File: src/rtl/dmem_arb_pkg.sv
// dmem_arb_pkg: shared state encoding and owner constants for the data-memory arbiter.
package dmem_arb_pkg;
    typedef enum logic [1:0] {IDLE, ISSUE, WAIT} state_t;
    localparam logic OWNER_A = 1'b0;
    localparam logic OWNER_B = 1'b1;
endpackage

File: src/rtl/dmem_arb_pick.sv
// dmem_arb_pick: combinational two-way picker.
// Round-robin on last_owner when DMEM_ARB_RR_EN is defined, fixed A-over-B priority otherwise.
module dmem_arb_pick
    import dmem_arb_pkg::*;
(
    input  logic a_req,
    input  logic b_req,
    input  logic last_owner,
    output logic valid,
    output logic owner
);
    assign valid = a_req | b_req;
`ifdef DMEM_ARB_RR_EN
    assign owner = (a_req & b_req) ? ~last_owner : (b_req ? OWNER_B : OWNER_A);
`else
    logic w_unused;
    assign w_unused = last_owner;
    assign owner = a_req ? OWNER_A : OWNER_B;
`endif
endmodule

File: src/rtl/dmem_arbiter.sv
// dmem_arbiter: serialises two requesters onto a single-port data memory and routes read data back.
// Define DMEM_ARB_RR_EN for round-robin arbitration; fixed A-over-B priority otherwise.
module dmem_arbiter
    import dmem_arb_pkg::*;
#(
    parameter int MEM_WIDTH    = 32,
    parameter int MEM_SIZE     = 256,
    parameter int READ_LATENCY = 1,
    localparam int AW          = $clog2(MEM_SIZE)
)(
    input  logic                 clk,
    input  logic                 rst,
    input  logic                 a_req,
    input  logic                 a_we,
    input  logic [AW-1:0]        a_addr,
    input  logic [MEM_WIDTH-1:0] a_wdata,
    output logic                 a_gnt,
    output logic                 a_rvalid,
    output logic [MEM_WIDTH-1:0] a_rdata,
    input  logic                 b_req,
    input  logic                 b_we,
    input  logic [AW-1:0]        b_addr,
    input  logic [MEM_WIDTH-1:0] b_wdata,
    output logic                 b_gnt,
    output logic                 b_rvalid,
    output logic [MEM_WIDTH-1:0] b_rdata,
    output logic [AW-1:0]        mem_addr,
    output logic                 mem_read_en,
    output logic                 mem_write_en,
    output logic [MEM_WIDTH-1:0] mem_write_val,
    input  logic [MEM_WIDTH-1:0] mem_read_val
);
    localparam int CW = (READ_LATENCY > 1) ? $clog2(READ_LATENCY) : 1;

    if (READ_LATENCY < 1) begin : g_bad_latency
        $error("dmem_arbiter: READ_LATENCY must be >= 1");
    end

    state_t               r_state, w_state;
    logic [CW-1:0]        r_cnt;
    logic                 r_owner, r_we;
    logic [AW-1:0]        r_addr;
    logic [MEM_WIDTH-1:0] r_wdata, r_a_rdata, r_b_rdata;
    logic                 w_pick_valid, w_pick_owner, w_last, w_issue, w_done;

`ifdef DMEM_ARB_RR_EN
    logic r_last;
    // Out of reset B counts as last granted, so A is favoured first
    always_ff @(posedge clk) begin
        if (rst) r_last <= OWNER_B;
        else if (w_issue) r_last <= r_owner;
    end
    assign w_last = r_last;
`else
    assign w_last = OWNER_A;
`endif

    dmem_arb_pick u_pick (
        .a_req      (a_req),
        .b_req      (b_req),
        .last_owner (w_last),
        .valid      (w_pick_valid),
        .owner      (w_pick_owner)
    );

    always_comb begin
        w_issue       = r_state == ISSUE;
        w_done        = r_state == WAIT && r_cnt == '0;
        w_state       = r_state == IDLE ? (w_pick_valid ? ISSUE : IDLE)
                      : w_issue ? (r_we ? IDLE : WAIT)
                      : (r_state == WAIT && !w_done) ? WAIT : IDLE;
        a_gnt         = w_issue && r_owner == OWNER_A;
        b_gnt         = w_issue && r_owner == OWNER_B;
        a_rvalid      = w_done && r_owner == OWNER_A;
        b_rvalid      = w_done && r_owner == OWNER_B;
        a_rdata       = a_rvalid ? mem_read_val : r_a_rdata;
        b_rdata       = b_rvalid ? mem_read_val : r_b_rdata;
        mem_addr      = r_state == IDLE ? '0 : r_addr;
        mem_read_en   = w_issue && !r_we;
        mem_write_en  = w_issue && r_we;
        mem_write_val = mem_write_en ? r_wdata : '0;
    end

    always_ff @(posedge clk) begin
        if (rst) begin
            r_state   <= IDLE;
            r_cnt     <= '0;
            r_owner   <= OWNER_A;
            r_we      <= 1'b0;
            r_addr    <= '0;
            r_wdata   <= '0;
            r_a_rdata <= '0;
            r_b_rdata <= '0;
        end else begin
            r_state <= w_state;
            if (r_state == IDLE && w_pick_valid) begin
                r_owner <= w_pick_owner;
                r_we    <= w_pick_owner == OWNER_B ? b_we : a_we;
                r_addr  <= w_pick_owner == OWNER_B ? b_addr : a_addr;
                r_wdata <= w_pick_owner == OWNER_B ? b_wdata : a_wdata;
            end
            if (w_issue) r_cnt <= CW'(READ_LATENCY - 1);
            else if (r_state == WAIT) r_cnt <= r_cnt - CW'(1);
            if (a_rvalid) r_a_rdata <= mem_read_val;
            if (b_rvalid) r_b_rdata <= mem_read_val;
        end
    end
endmodule

File: config.mk
export PLATFORM = ihp-sg13g2
export DESIGN_NAME = dmem_arbiter
export DESIGN_NICKNAME = d
export VERILOG_FILES = /design/src/rtl/dmem_arb_pkg.sv /design/src/rtl/dmem_arb_pick.sv /design/src/rtl/dmem_arbiter.sv
export SDC_FILE = /design/constraint.sdc
export NUM_CORES = 1
export LEC_CHECK = 0
export BUFFER_PORTS_ARGS = -buffer_cell sg13g2_buf_2
export CELL_PAD_IN_SITES_DETAIL_PLACEMENT = 2
export CELL_PAD_IN_SITES_GLOBAL_PLACEMENT = 2
export CORE_AREA = 20 20 220 223
export DETAILED_ROUTE_END_ITERATION = 7
export DIE_AREA = 0 0 240 243
export GPL_ROUTABILITY_DRIVEN = 1
export GPL_TIMING_DRIVEN = 0
export PLACE_DENSITY_LB_ADDON = 0.12
export SLEW_MARGIN = 40
export SYNTH_ARGS = -nofsm -noshare
export SYNTH_HDL_FRONTEND = slang
export SYNTH_SLANG_ARGS = --single-unit
export TNS_END_PERCENT = 100
File: constraint.sdc
create_clock -name clk -period 3.7 [get_ports clk]
set_clock_uncertainty 0.2 [all_clocks]
set_input_delay 0.74 -clock clk [delete_from_list [all_inputs] [get_ports clk]]
set_output_delay 0.74 -clock clk [all_outputs]
set_load 0.005 [all_outputs]
==> results of run 1 <==
==> power breakdown <==
part	switching, mW	total, mW	internal (mW)
Clock	0.352	1.00	0.650
Sequential	0.0227	1.70	1.68
Combinational	0.181	0.367	0.186
Total	0.555	3.07	2.52
==> final cells by class <==
type                            count  area [um^2]  share of cell area [%]
Inverter                            2        10.89                 0.06877
Clock inverter                      3        16.33                  0.1032
Buffer                             60        863.7                   5.456
Clock buffer                       17        749.3                   4.734
Tie cell                          109        791.1                   4.997
Multi-Input combinational cell    451         5634                   35.59
Timing Repair Buffer              278         2426                   15.32
Sequential cell                   109         5340                   33.73
==> tightest hold or removal path: cells and delay by family (launching register included) <==
| family | cells | cell delay [ns] |
|---|---|---|
| and+or+nand+nor | 1 | 0.04 |
| DFF | 1 | 0.17 |
| AOI/OAI and AO/OA | 1 | 0.04 |
==> worst min-delay path by stage <==
stage	from	end	slack [ns]
floorplan	r_addr[0]	r_addr[0]	0.07
global placement	r_wdata[31]	r_wdata[31]	0.08
detailed placement	r_wdata[14]	r_wdata[14]	0.08
CTS	r_wdata[14]	r_wdata[14]	0.09
global route	r_wdata[22]	r_wdata[22]	0.11
finish	r_wdata[0]	r_wdata[0]	0.09
==> per-stage QoR <==
step / utilization (%) / setup WS, ns
5_1_grt: 40.33 / 0.5164
4_1_cts: 40.33 / 0.6103
3_5_place_dp: 38.38 / 0.9803
6_report: 40.33 / 0.7173
2_1_floorplan: - / 1.917
3_3_place_gp: 37.40 / 1.659
==> synth_stat cells <==
| master | instances |
|---|---|
| nor2b_2 | 1 |
| buf_4 | 8 |
| nand3_1 | 1 |
| buf_1 | 16 |
| a22oi_1 | 1 |
| buf_16 | 6 |
| buf_8 | 6 |
| mux2_1 | 169 |
| nand3b_1 | 1 |
| buf_2 | 24 |
| nor3_2 | 1 |
| nand2b_1 | 3 |
| nor2_2 | 1 |
| dfrbpq_1 | 109 |
| a21oi_1 | 44 |
| and2_1 | 41 |
| or2_1 | 2 |
| nor2b_1 | 98 |
| nor3_1 | 83 |
| inv_1 | 2 |
| tiehi | 1 |
| nor2_1 | 5 |
==> sequential cells by signal (all words and copies together) (netlist names) <==
signal	count
r_cnt	1
r_wdata	32
r_we	1
r_addr	8
r_owner	1
r_b_rdata	32
r_a_rdata	32
r_state	2
==> layer usage <==
metal / share of wire (%) / routed length [um] / global-route usage [%]
Metal4: 0.40 / 136 / 0
Metal3: 45 / 15140 / 12.08
Metal2: 55 / 18320 / 19.08
Metal5: 0 / 0 / 0
==> cells by family after synthesis <==
logic type             count (synthesis)
other                                  1
AO/OA/AOI/OAI                         45
buffers and inverters                 62
AND/OR/NAND/NOR                      237
multiplexers                         169
flip-flops                           109
==> metrics.md, run 1 <==
| Metric | Value |
|---|---|
| VDD IR max | 1.834 mV |
| CP required | 2.76 ns |
| Placed inst area | 0.01507 mm^2 |
| Largest family of logic cells by synthesized area | multiplexers |
| Non-Filler Instances | 1029 |
| Critical Path Sink Type | output pin |
| Setup Total Neg Slack | 0 ns |
| Slew Limit Fails | 0 |
| CP Max Fanout | 8 |
| Hold Slack | 0.09246 ns |
| H-tree depth | 4 |
| Slew of the pin with the lowest slew margin | 0.4833 ns |
| Crit share post-route | 80.61% |
| CP max stage cell | buf_1 |
| Max_slew headroom | 80.73% |
| Crit path largest cell delay | 0.38 ns |
| Crit. path cell count | 9 |
| Synth unique cells | 22 |
| Leak pwr | 1533 nW |
| Hold Path Depth | 2 |
| CP Data Arrival Time | 2.04 ns |
| Seq/Total Area, Yosys | 45.04% |
| Max-fanout violation count | 1 |
| Total of warnings raised by yosys | 1 |
| Syn Area/Cell | 19.03 um^2 |
| Share of cells above drive strength 1 | 28.09% |
| CP startpoint | r_state[1] |
| CTS Buf Count | 17 |
| Unrepaired setup endpoints after global routing | false |
| Critical path startpoint category | register |
| Die area | 0.05832 mm^2 |
| Post-CTS Hold Fix Bufs | 0 |
| RD Place Congestion | 0.5699 |
| Area leader, netlist | dfrbpq_1 |
| Routed wire per std cell | 32.65 um |
| Avg Vias per Cell | 5.262 |
| Total GRT Usage | 7.591% |
| Crit path cell chain | nor2b_2 > nand3b_1 > buf_4 > buf_16 > buf_1 > buf_16 > buf_1 > mux2_1 > buf_2 |
| Cells after Synth | 623 |
| Final ANT Viol Nets | 0 |
| P per Cell Area | 194.0 mW/mm^2 |
| Fillers | 2643 |
| Clock slew at reported path FFs | 0.03 ns |
| Vias in the first global route | 6189 |
| Kind of critical path | register to output pin |
| Final Power | 3.072 mW |
| Largest net degree at the start of global routing | 17 |
| Yosys top cell area share | 45.04% |
| #FFs+latches synth | 109 |
| Die X | 240 um |
| Rows | 52 |
| Hold Path Class | register to register |
| Complex-gate fraction of the synthesized area | 3.459% |
| Dpl cells | 1009 |
| GRT overflow | 0 |
| Number of max-cap violations | 0 |
| Outcome | finished with violations |
| NumNets Final | 1146 |
| Area share of xor/xnor cells in the synthesized design | 0% |
| Mapped cell area | 0.01186 mm^2 |
| Worst-skew pair later-pin latency | 0.30 ns |
| Fin. Hold Viols | 0 |
| Simple-Gate Fraction of Synth Area | 18.20% |
| Port bufs | 225 |
| Worst path buffer plus inverter count | 6 |
| Core area | 0.03925 mm^2 |
| I/O Pins | 228 |
| CTS Buffer Depth | 2 |
| Reg2Reg Setup Slack | 1.77 ns |
| First-iteration detailed-routing DRC count | 147 |
| Reg2Reg Depth | 7 |
| Post-CTS Setup Bufs | 0 |
| First-pass GRT wire length | 48920 um |
| Top cells by area, synth | dfrbpq_1 45%, mux2_1 26%, nor2b_1 7.5%, nor3_1 6.4%, a21oi_1 3.4% |
| CTS resizes | 0 |
| N_taps | 0 |
| CTS tree | built |
| Worst r2r src | r_state[0] |
| Crit-path leading delay family | buffers and inverters |
| Initial antenna violation count | 0 |
| Residual DRC | 0 |
| Area growth, synth to finish | 33.53% |
| Post-route cell area | 0.01583 mm^2 |
| DRT Wirelength | 33590 um |
| Failing checks | max-fanout violations |
| Critical Path End | b_rdata[0] |
| Total number of vias | 5415 |
| Initial Util | 30.21% |
| Root buffer cell | buf_8 |
| RR Endpoint | r_a_rdata[6] |
| Multiplexer share of the synthesized area | 25.86% |
| Die height | 243 um |
| Ant. Diodes | 0 |
| Max Fclk | 335.3 MHz |
| Hpwl dp | 27930 um |
| Final setup vio count | 0 |
| Most common cell after layout, fill and taps aside | buf_2 |
| Most frequent cells in the layout | 249 x buf_2, 169 x mux2_1, 109 x dfrbpq_1, 109 x tiehi, 98 x nor2b_1 |
| Clock sinks | 109 |
| 1st-pass router iterations | 4 |
| Tmin final | 2.983 ns |
Note: power is estimated with default switching activity, not from simulation.
==> run 2, diff against run 1 <==
- ABC_AREA: not set -> 1
- CORE_AREA: 20 20 220 223 -> 20 20 230 233
- DIE_AREA: 0 0 240 243 -> 0 0 250 253
- clock period: 3.7 -> 2.7 ns (I/O delays scaled with it)
==> run 2 against run 1 <==
The flow still finishes with violations (max-fanout violations). Sequential cell count is the same. Global-route usage shrank 0.36 points. Clock power grew 39%.
==> metrics.md, run 2 <==
| Metric | Value |
|---|---|
| CTS Buffer Depth | 2 (unchanged) |
| Area leader, netlist | dfrbpq_1 |
| CP Max Fanout | 8 (unchanged) |
| Port bufs | 225 (unchanged) |
| Area growth, synth to finish | 31.43% |
| Reg2Reg Depth | 9 (+2) |
| Leak pwr | 1750 nW (+14%) |
| Post-route cell area | 0.01659 mm^2 (+4.8%) |
| CTS Buf Count | 17 (unchanged) |
| Routed wire per std cell | 26.32 um (-19%) |
| Share of cells above drive strength 1 | 39.06% (+11 points) |
| Reg2Reg Setup Slack | 1.01 ns (-0.76 ns) |
| Critical Path Sink Type | output pin |
| Cells after Synth | 898 (+44%) |
| Hold Path Depth | 2 (unchanged) |
| Most common cell after layout, fill and taps aside | buf_2 |
| Post-CTS Hold Fix Bufs | 0 (unchanged) |
| Top cells by area, synth | dfrbpq_1 42%, nand2_2 10%, inv_1 8.9%, nor2b_2 5.8%, nor2_1 4.9% |
| Die area | 0.06325 mm^2 (+8.5%) |
| Avg Vias per Cell | 4.599 (-13%) |
| Hpwl dp | 28950 um (+3.6%) |
| #FFs+latches synth | 109 (unchanged) |
| Seq/Total Area, Yosys | 42.29% (-2.8 points) |
| Max Fclk | 399.8 MHz |
| Clock sinks | 109 (unchanged) |
| Ant. Diodes | 0 (unchanged) |
| Mapped cell area | 0.01263 mm^2 (+6.5%) |
| Slew of the pin with the lowest slew margin | 0.3128 ns (-0.1705 ns) |
| Root buffer cell | buf_8 |
| Outcome | finished with violations |
| Fin. Hold Viols | 0 (unchanged) |
| Placed inst area | 0.01583 mm^2 (+5.1%) |
| Synth unique cells | 23 (+4.5%) |
| Total number of vias | 5993 (+11%) |
| CTS tree | built |
| Top post-synthesis cells by count | 207 x inv_1, 116 x nand2_2, 109 x dfrbpq_1 |
| RD Place Congestion | 0.5456 (-4.3%) |
| NumNets Final | 1420 (+24%) |
| Largest net degree at the start of global routing | 17 (unchanged) |
| Metal4 wire length | 5 um (-96%) |
| Yosys top cell area share | 42.29% (-2.8 points) |
| Total of warnings raised by yosys | 1 (unchanged) |
| Crit share post-route | 92.65% |
| Top FF cell, synth | dfrbpq_1 |
| Wl on Metal2 | 18220 um (-0.57%) |
| P per Cell Area | 267.0 mW/mm^2 (+38%) |
| Hold endpoint | r_wdata[21] |
| CP required | 1.96 ns (-0.80 ns) |
| Total GRT Usage | 7.232% (-0.36 points) |
| Kind of critical path | register to output pin |
| DRT Wirelength | 34290 um (+2.1%) |
| Max_slew headroom | 87.53% (+6.8 points) |
| H-tree depth | 4 (unchanged) |
| Final setup vio count | 0 (unchanged) |
| Most common cell in the netlist | inv_1 |
| Die X | 250 um (+4.2%) |
| Hold Path Class | register to register |
| Worst Slack Setup Final | 0.1985 ns (-0.5187 ns) |
| 1st-pass router iterations | 3 (-1) |
| I/O Pins | 228 (unchanged) |
| Die height | 253 um (+4.1%) |
| Final core utilization | 38.05% (-2.3 points) |
| Setup WS pre-CTS | 0.5191 ns (-0.4612 ns) |
| Final ANT Viol Nets | 0 (unchanged) |
| Wire length on Metal3 | 16070 um (+6.2%) |
| VDD IR max | 4.746 mV (+160%) |
| Worst Hold Launch | r_wdata[21] |
| Largest registers | r_a_rdata x32, r_b_rdata x32, r_wdata x32 |
| Post-CTS Setup Bufs | 0 (unchanged) |
| Number of max-cap violations | 0 (unchanged) |
| Vias in the first global route | 7009 (+13%) |
| Unrepaired setup endpoints after global routing | false |
| GRT overflow | 0 (unchanged) |
| Tmin final | 2.501 ns |
| Worst r2r src | r_state[1] |
| Slew Limit Fails | 0 (unchanged) |
| Fillers | 3109 (+18%) |
| Residual DRC | 0 (unchanged) |
| Syn Area/Cell | 14.06 um^2 (-26%) |
| Max-fanout violation count | 1 (unchanged) |
| Initial Util | 28.95% (-1.3 points) |
| Setup Total Neg Slack | 0 ns (unchanged) |
| Clock slew at reported path FFs | 0.03 ns (about the same) |
| First-iteration detailed-routing DRC count | 139 (-5.4%) |
| Rows | 55 (+5.8%) |
| N_taps | 0 (unchanged) |
| Core area | 0.04361 mm^2 (+11%) |
| CP Data Arrival Time | 1.76 ns (-0.28 ns) |
| First-pass GRT wire length | 51460 um (+5.2%) |
| CTS resizes | 0 (unchanged) |
| Initial antenna violation count | 0 (unchanged) |
| Critical path startpoint category | register |
| Failing checks | max-fanout violations |
| Most frequent cells in the layout | 236 x buf_2, 210 x inv_1, 116 x nand2_2 |
| Worst-skew pair later-pin latency | 0.30 ns (about the same) |
| RR Endpoint | r_a_rdata[23] |
[run 2: layout make-up]
class	instances	area (um^2)	area share [%]
clock inverter	3	16.33	0.09840
tie	109	791.1	4.767
timing repair buffer	277	2419	14.57
inverter	212	1194	7.194
buffer	56	910.8	5.489
multi-input combinational	520	5175	31.18
clock buffer	17	749.3	4.516
sequential	109	5340	32.18
[run 2: worst max-delay path, cell delays in order (launching register included)]
cell and delay (ns):
dfrbpq_1 0.22, inv_2 0.05, nor3_2 0.10, buf_8 0.11
buf_1 0.26, buf_8 0.16, buf_1 0.19, nand3_1 0.17
nand2_2 0.08, inv_1 0.04, buf_2 0.08
[run 2: kinds of logic (layout without fill, tap and decap cells)]
family | count (synthesis) | in the layout | synth area share (%)
DFF | 109 | 109 | 42.29
buffers and inverters | 268 | 565 | 16.67
and+or+nand+nor | 475 | 475 | 37.72
other | 1 | 109 | 0.05748
AOI/OAI and AO/OA | 45 | 45 | 3.262
[run 2: stage by stage]
stage          cells  power (mW)  hold WS [ns]
2_1_floorplan   1006       2.805       0.07918
3_3_place_gp    1231       3.037       0.08923
3_5_place_dp    1283       3.074       0.09498
4_1_cts         1303       4.487        0.1048
5_1_grt         1303       4.622        0.1166
6_report        1303       4.431        0.1014
[run 2: how the worst max path moves through the flow]
stage | startpoint | to | slack, ns | depth (start not counted)
CTS | r_state[1] | a_rdata[23] | 0.15 | 10
detailed placement | r_state[1] | b_rdata[1] | 0.52 | 10
floorplan | mem_read_val[10] | b_rdata[10] | 1.21 | 4
global route | r_state[1] | a_rdata[23] | 0.001 | 10
finish | r_state[1] | a_rdata[23] | 0.20 | 10
global placement | mem_read_val[11] | a_rdata[11] | 0.93 | 6
[run 2: where the power goes]
group | switching, mW | internal (mW)
Clock | 0.502 | 0.891
Combinational | 0.358 | 0.330
Sequential | 0.0271 | 2.32
Total | 0.886 | 3.54
[run 2: metal layers]
metal	share of wire [%]	vias up	track usage, %
Metal1	-	3409	-
Metal2	53	2582	17.02
Metal3	47	2	12.32
Metal4	0.015	0	0
Metal5	0	-	0
==> run 3, diff against run 2 <==
- CORE_AREA: 20 20 230 233 -> 20 20 227 230
- CTS_BUF_LIST: not set -> sg13g2_buf_8
- DIE_AREA: 0 0 250 253 -> 0 0 247 250
==> run 3 against run 2 <==
The flow still finishes with violations (max-fanout violations). Worst setup slack improved by 0.11 ns. Maximum frequency increased by 4.6%. Sequential share of layout area increased by 0.69 points. Clock-buffer cell count unchanged. Hold slack got worse by 0.0017 ns. Sequential cell count unchanged. Critical path type unchanged. Critical endpoint is now b_rdata[2]. Largest cell class unchanged.
==> metrics.md, run 3 (synthesis gave the netlist of run 2 again) <==
| Metric | Value |
|---|---|
| Outcome | finished with violations |
| Failing checks | max-fanout violations |
| Hpwl dp | 28970 um (about the same) |
| CTS Buffer Depth | 2 (unchanged) |
| CP Max Fanout | 8 (unchanged) |
| Non-Filler Instances | 1303 (unchanged) |
| VDD IR max | 7.680 mV (+62%) |
| Crit path largest cell delay | 0.25 ns (about the same) |
| Setup Total Neg Slack | 0 ns (unchanged) |
| Die height | 250 um (-1.2%) |
| Crit share post-route | 88.60% (-4.0 points) |
| Setup WS pre-CTS | 0.5394 ns (+0.02024 ns) |
| Post-CTS Setup Bufs | 0 (unchanged) |
| Reg2Reg Depth | 9 (unchanged) |
| I/O Pins | 228 (unchanged) |
| Core area | 0.04213 mm^2 (-3.4%) |
| DRT Wirelength | 34460 um (+0.50%) |
| Number of max-cap violations | 0 (unchanged) |
| Multi-input gate area | 0.005175 mm^2 (unchanged) |
| Die area | 0.06175 mm^2 (-2.4%) |
| Total number of vias | 6019 (+0.43%) |
| Clock share of power | 22.7% (-8.8 points) |
| Final core utilization | 38.56% (+0.51 points) |
| Cell internal pwr | 3.113 mW (-12%) |
| Residual DRC | 0 (unchanged) |
| Worst r2r src | r_state[1] |
| Max Fclk | 418.0 MHz (+4.6%) |
| Final ANT Viol Nets | 0 (unchanged) |
| CP Data Arrival Time | 1.65 ns (-0.11 ns) |
| Die X | 247 um (-1.2%) |
| Hold endpoint | r_wdata[21] |
| Hold Path Class | register to register |
| Worst Hold Launch | r_wdata[21] |
| Clock slew at reported path FFs | 0.03 ns (about the same) |
| 1st-pass router iterations | 4 (+1) |
| Clock sinks | 109 (unchanged) |
| Register area | 0.005340 mm^2 (unchanged) |
| Final Power | 3.926 mW (-11%) |
| Largest registers | r_a_rdata x32, r_b_rdata x32, r_wdata x32 |
| Area growth, synth to finish | 28.67% |
| RD Place Congestion | 0.5504 (+0.88%) |
| Largest net degree at the start of global routing | 17 (unchanged) |
| Max-fanout violation count | 1 (unchanged) |
| Fin. Hold Viols | 0 (unchanged) |
| Rows | 54 (-1.8%) |
| Root buffer cell | buf_8 |
| Final setup vio count | 0 (unchanged) |
| Combinational share of power | 17.5% (+2.0 points) |
| Initial Util | 29.97% (+1.0 points) |
| Switching Fraction | 20.65% (+0.65 points) |
| First-pass GRT wire length | 51520 um (+0.11%) |
| Most frequent cells in the layout | 236 x buf_2, 210 x inv_1, 116 x nand2_2 |
| CP max stage cell | buf_1 |
| CTS resizes | 0 (unchanged) |
| Slew Limit Fails | 0 (unchanged) |
| Share of cells above drive strength 1 | 39.06% (unchanged) |
| CTS Buf Count | 17 (unchanged) |
| Port bufs | 225 (unchanged) |
| Dpl cells | 1283 (unchanged) |
| GRT overflow | 0 (unchanged) |
| P per Cell Area | 241.6 mW/mm^2 (-9.5%) |
| RR Endpoint | r_b_rdata[2] |
| Critical path startpoint category | register |
| Worst-skew pair later-pin latency | 0.24 ns (-0.06 ns) |
| Post-CTS Hold Fix Bufs | 0 (unchanged) |
| Routed wire per std cell | 26.45 um (+0.50%) |
| Reg2Reg Setup Slack | 1.06 ns (+0.05 ns) |
| Sequential share of power | 59.8% (+6.8 points) |
| CTS tree | built |
| Kind of critical path | register to output pin |
| Critical Path Sink Type | output pin |
| Tmin final | 2.392 ns (-0.1093 ns) |
| Unrepaired setup endpoints after global routing | false |
| Worst Slack Setup Final | 0.3078 ns (+0.1093 ns) |
| CP required | 1.96 ns (about the same) |
| NumNets Final | 1420 (unchanged) |
| N_taps | 0 (unchanged) |
| Vias in the first global route | 6974 (-0.50%) |
| Crit path cell chain | inv_2 > nor3_2 > buf_8 > buf_1 > buf_8 > buf_1 > nand3_1 > nand2_2 > inv_1 > buf_2 |
| Max_slew headroom | 87.94% (+0.41 points) |
| Switching pwr | 0.8107 mW (-8.5%) |
| First-iteration detailed-routing DRC count | 177 (+27%) |
| H-tree depth | 4 (unchanged) |
| Total GRT Usage | 7.478% (+0.25 points) |
| Most common cell after layout, fill and taps aside | buf_2 |
| Fillers | 3006 (-3.3%) |
| Slew of the pin with the lowest slew margin | 0.3025 ns (-0.01028 ns) |
| Leak pwr | 1666 nW (-4.7%) |
| Hold Path Depth | 2 (unchanged) |
| Initial antenna violation count | 0 (unchanged) |
| Avg Vias per Cell | 4.619 (+0.43%) |
| Ant. Diodes | 0 (unchanged) |
## run 3: critical path, delay by kind of cell (launching register included)
family	cells	cell delay [ns]
buffers and inverters	7	0.87
and+or+nand+nor	3	0.33
DFF	1	0.22
## run 3: worst max-delay path by stage
stage,from,endpoint,slack (ns),cells after the start
2_1_floorplan,mem_read_val[10],b_rdata[10],1.21,4
3_5_place_dp,r_state[1],b_rdata[5],0.54,10
3_3_place_gp,mem_read_val[11],a_rdata[11],0.92,6
4_1_cts,r_state[1],b_rdata[5],0.25,10
6_report,r_state[1],b_rdata[2],0.31,10
5_1_grt,r_state[1],b_rdata[7],0.13,10
## run 3: final cells by class
class | instances | area share, %
Clock buffer | 17 | 2.468
Tie cell | 109 | 4.869
Buffer | 56 | 5.606
Multi-Input combinational cell | 520 | 31.85
Timing Repair Buffer | 277 | 14.89
Inverter | 212 | 7.349
Clock inverter | 3 | 0.1005
Sequential cell | 109 | 32.87
## run 3: per-layer routing
metal | part of all wire (%) | GRT usage (%) | routed length [um] | vias to the layer above
Metal5 | 0 | 0 | 0 | -
Metal4 | 0.22 | 0 | 76 | 0
Metal3 | 47 | 12.39 | 16070 | 10
Metal2 | 53 | 18.16 | 18320 | 2607
Metal1 | - | - | - | 3402
## run 3: power by group through the flow
stage | logic, mW | registers, mW | clock network [mW]
finish | 0.687 | 2.35 | 0.891
global route | 0.773 | 2.35 | 0.986
CTS | 0.707 | 2.35 | 0.925
detailed placement | 0.704 | 2.37 | 0
global placement | 0.668 | 2.37 | 0
floorplan | 0.443 | 2.36 | 0
## run 3: stage by stage
step                hold WS [ns]  instance area [um^2]
detailed placement       0.09744                 15830
global placement         0.08936                 15450
floorplan                0.07918                 13410
CTS                       0.1057                 16250
global route              0.1197                 16250
finish                   0.09971                 16250
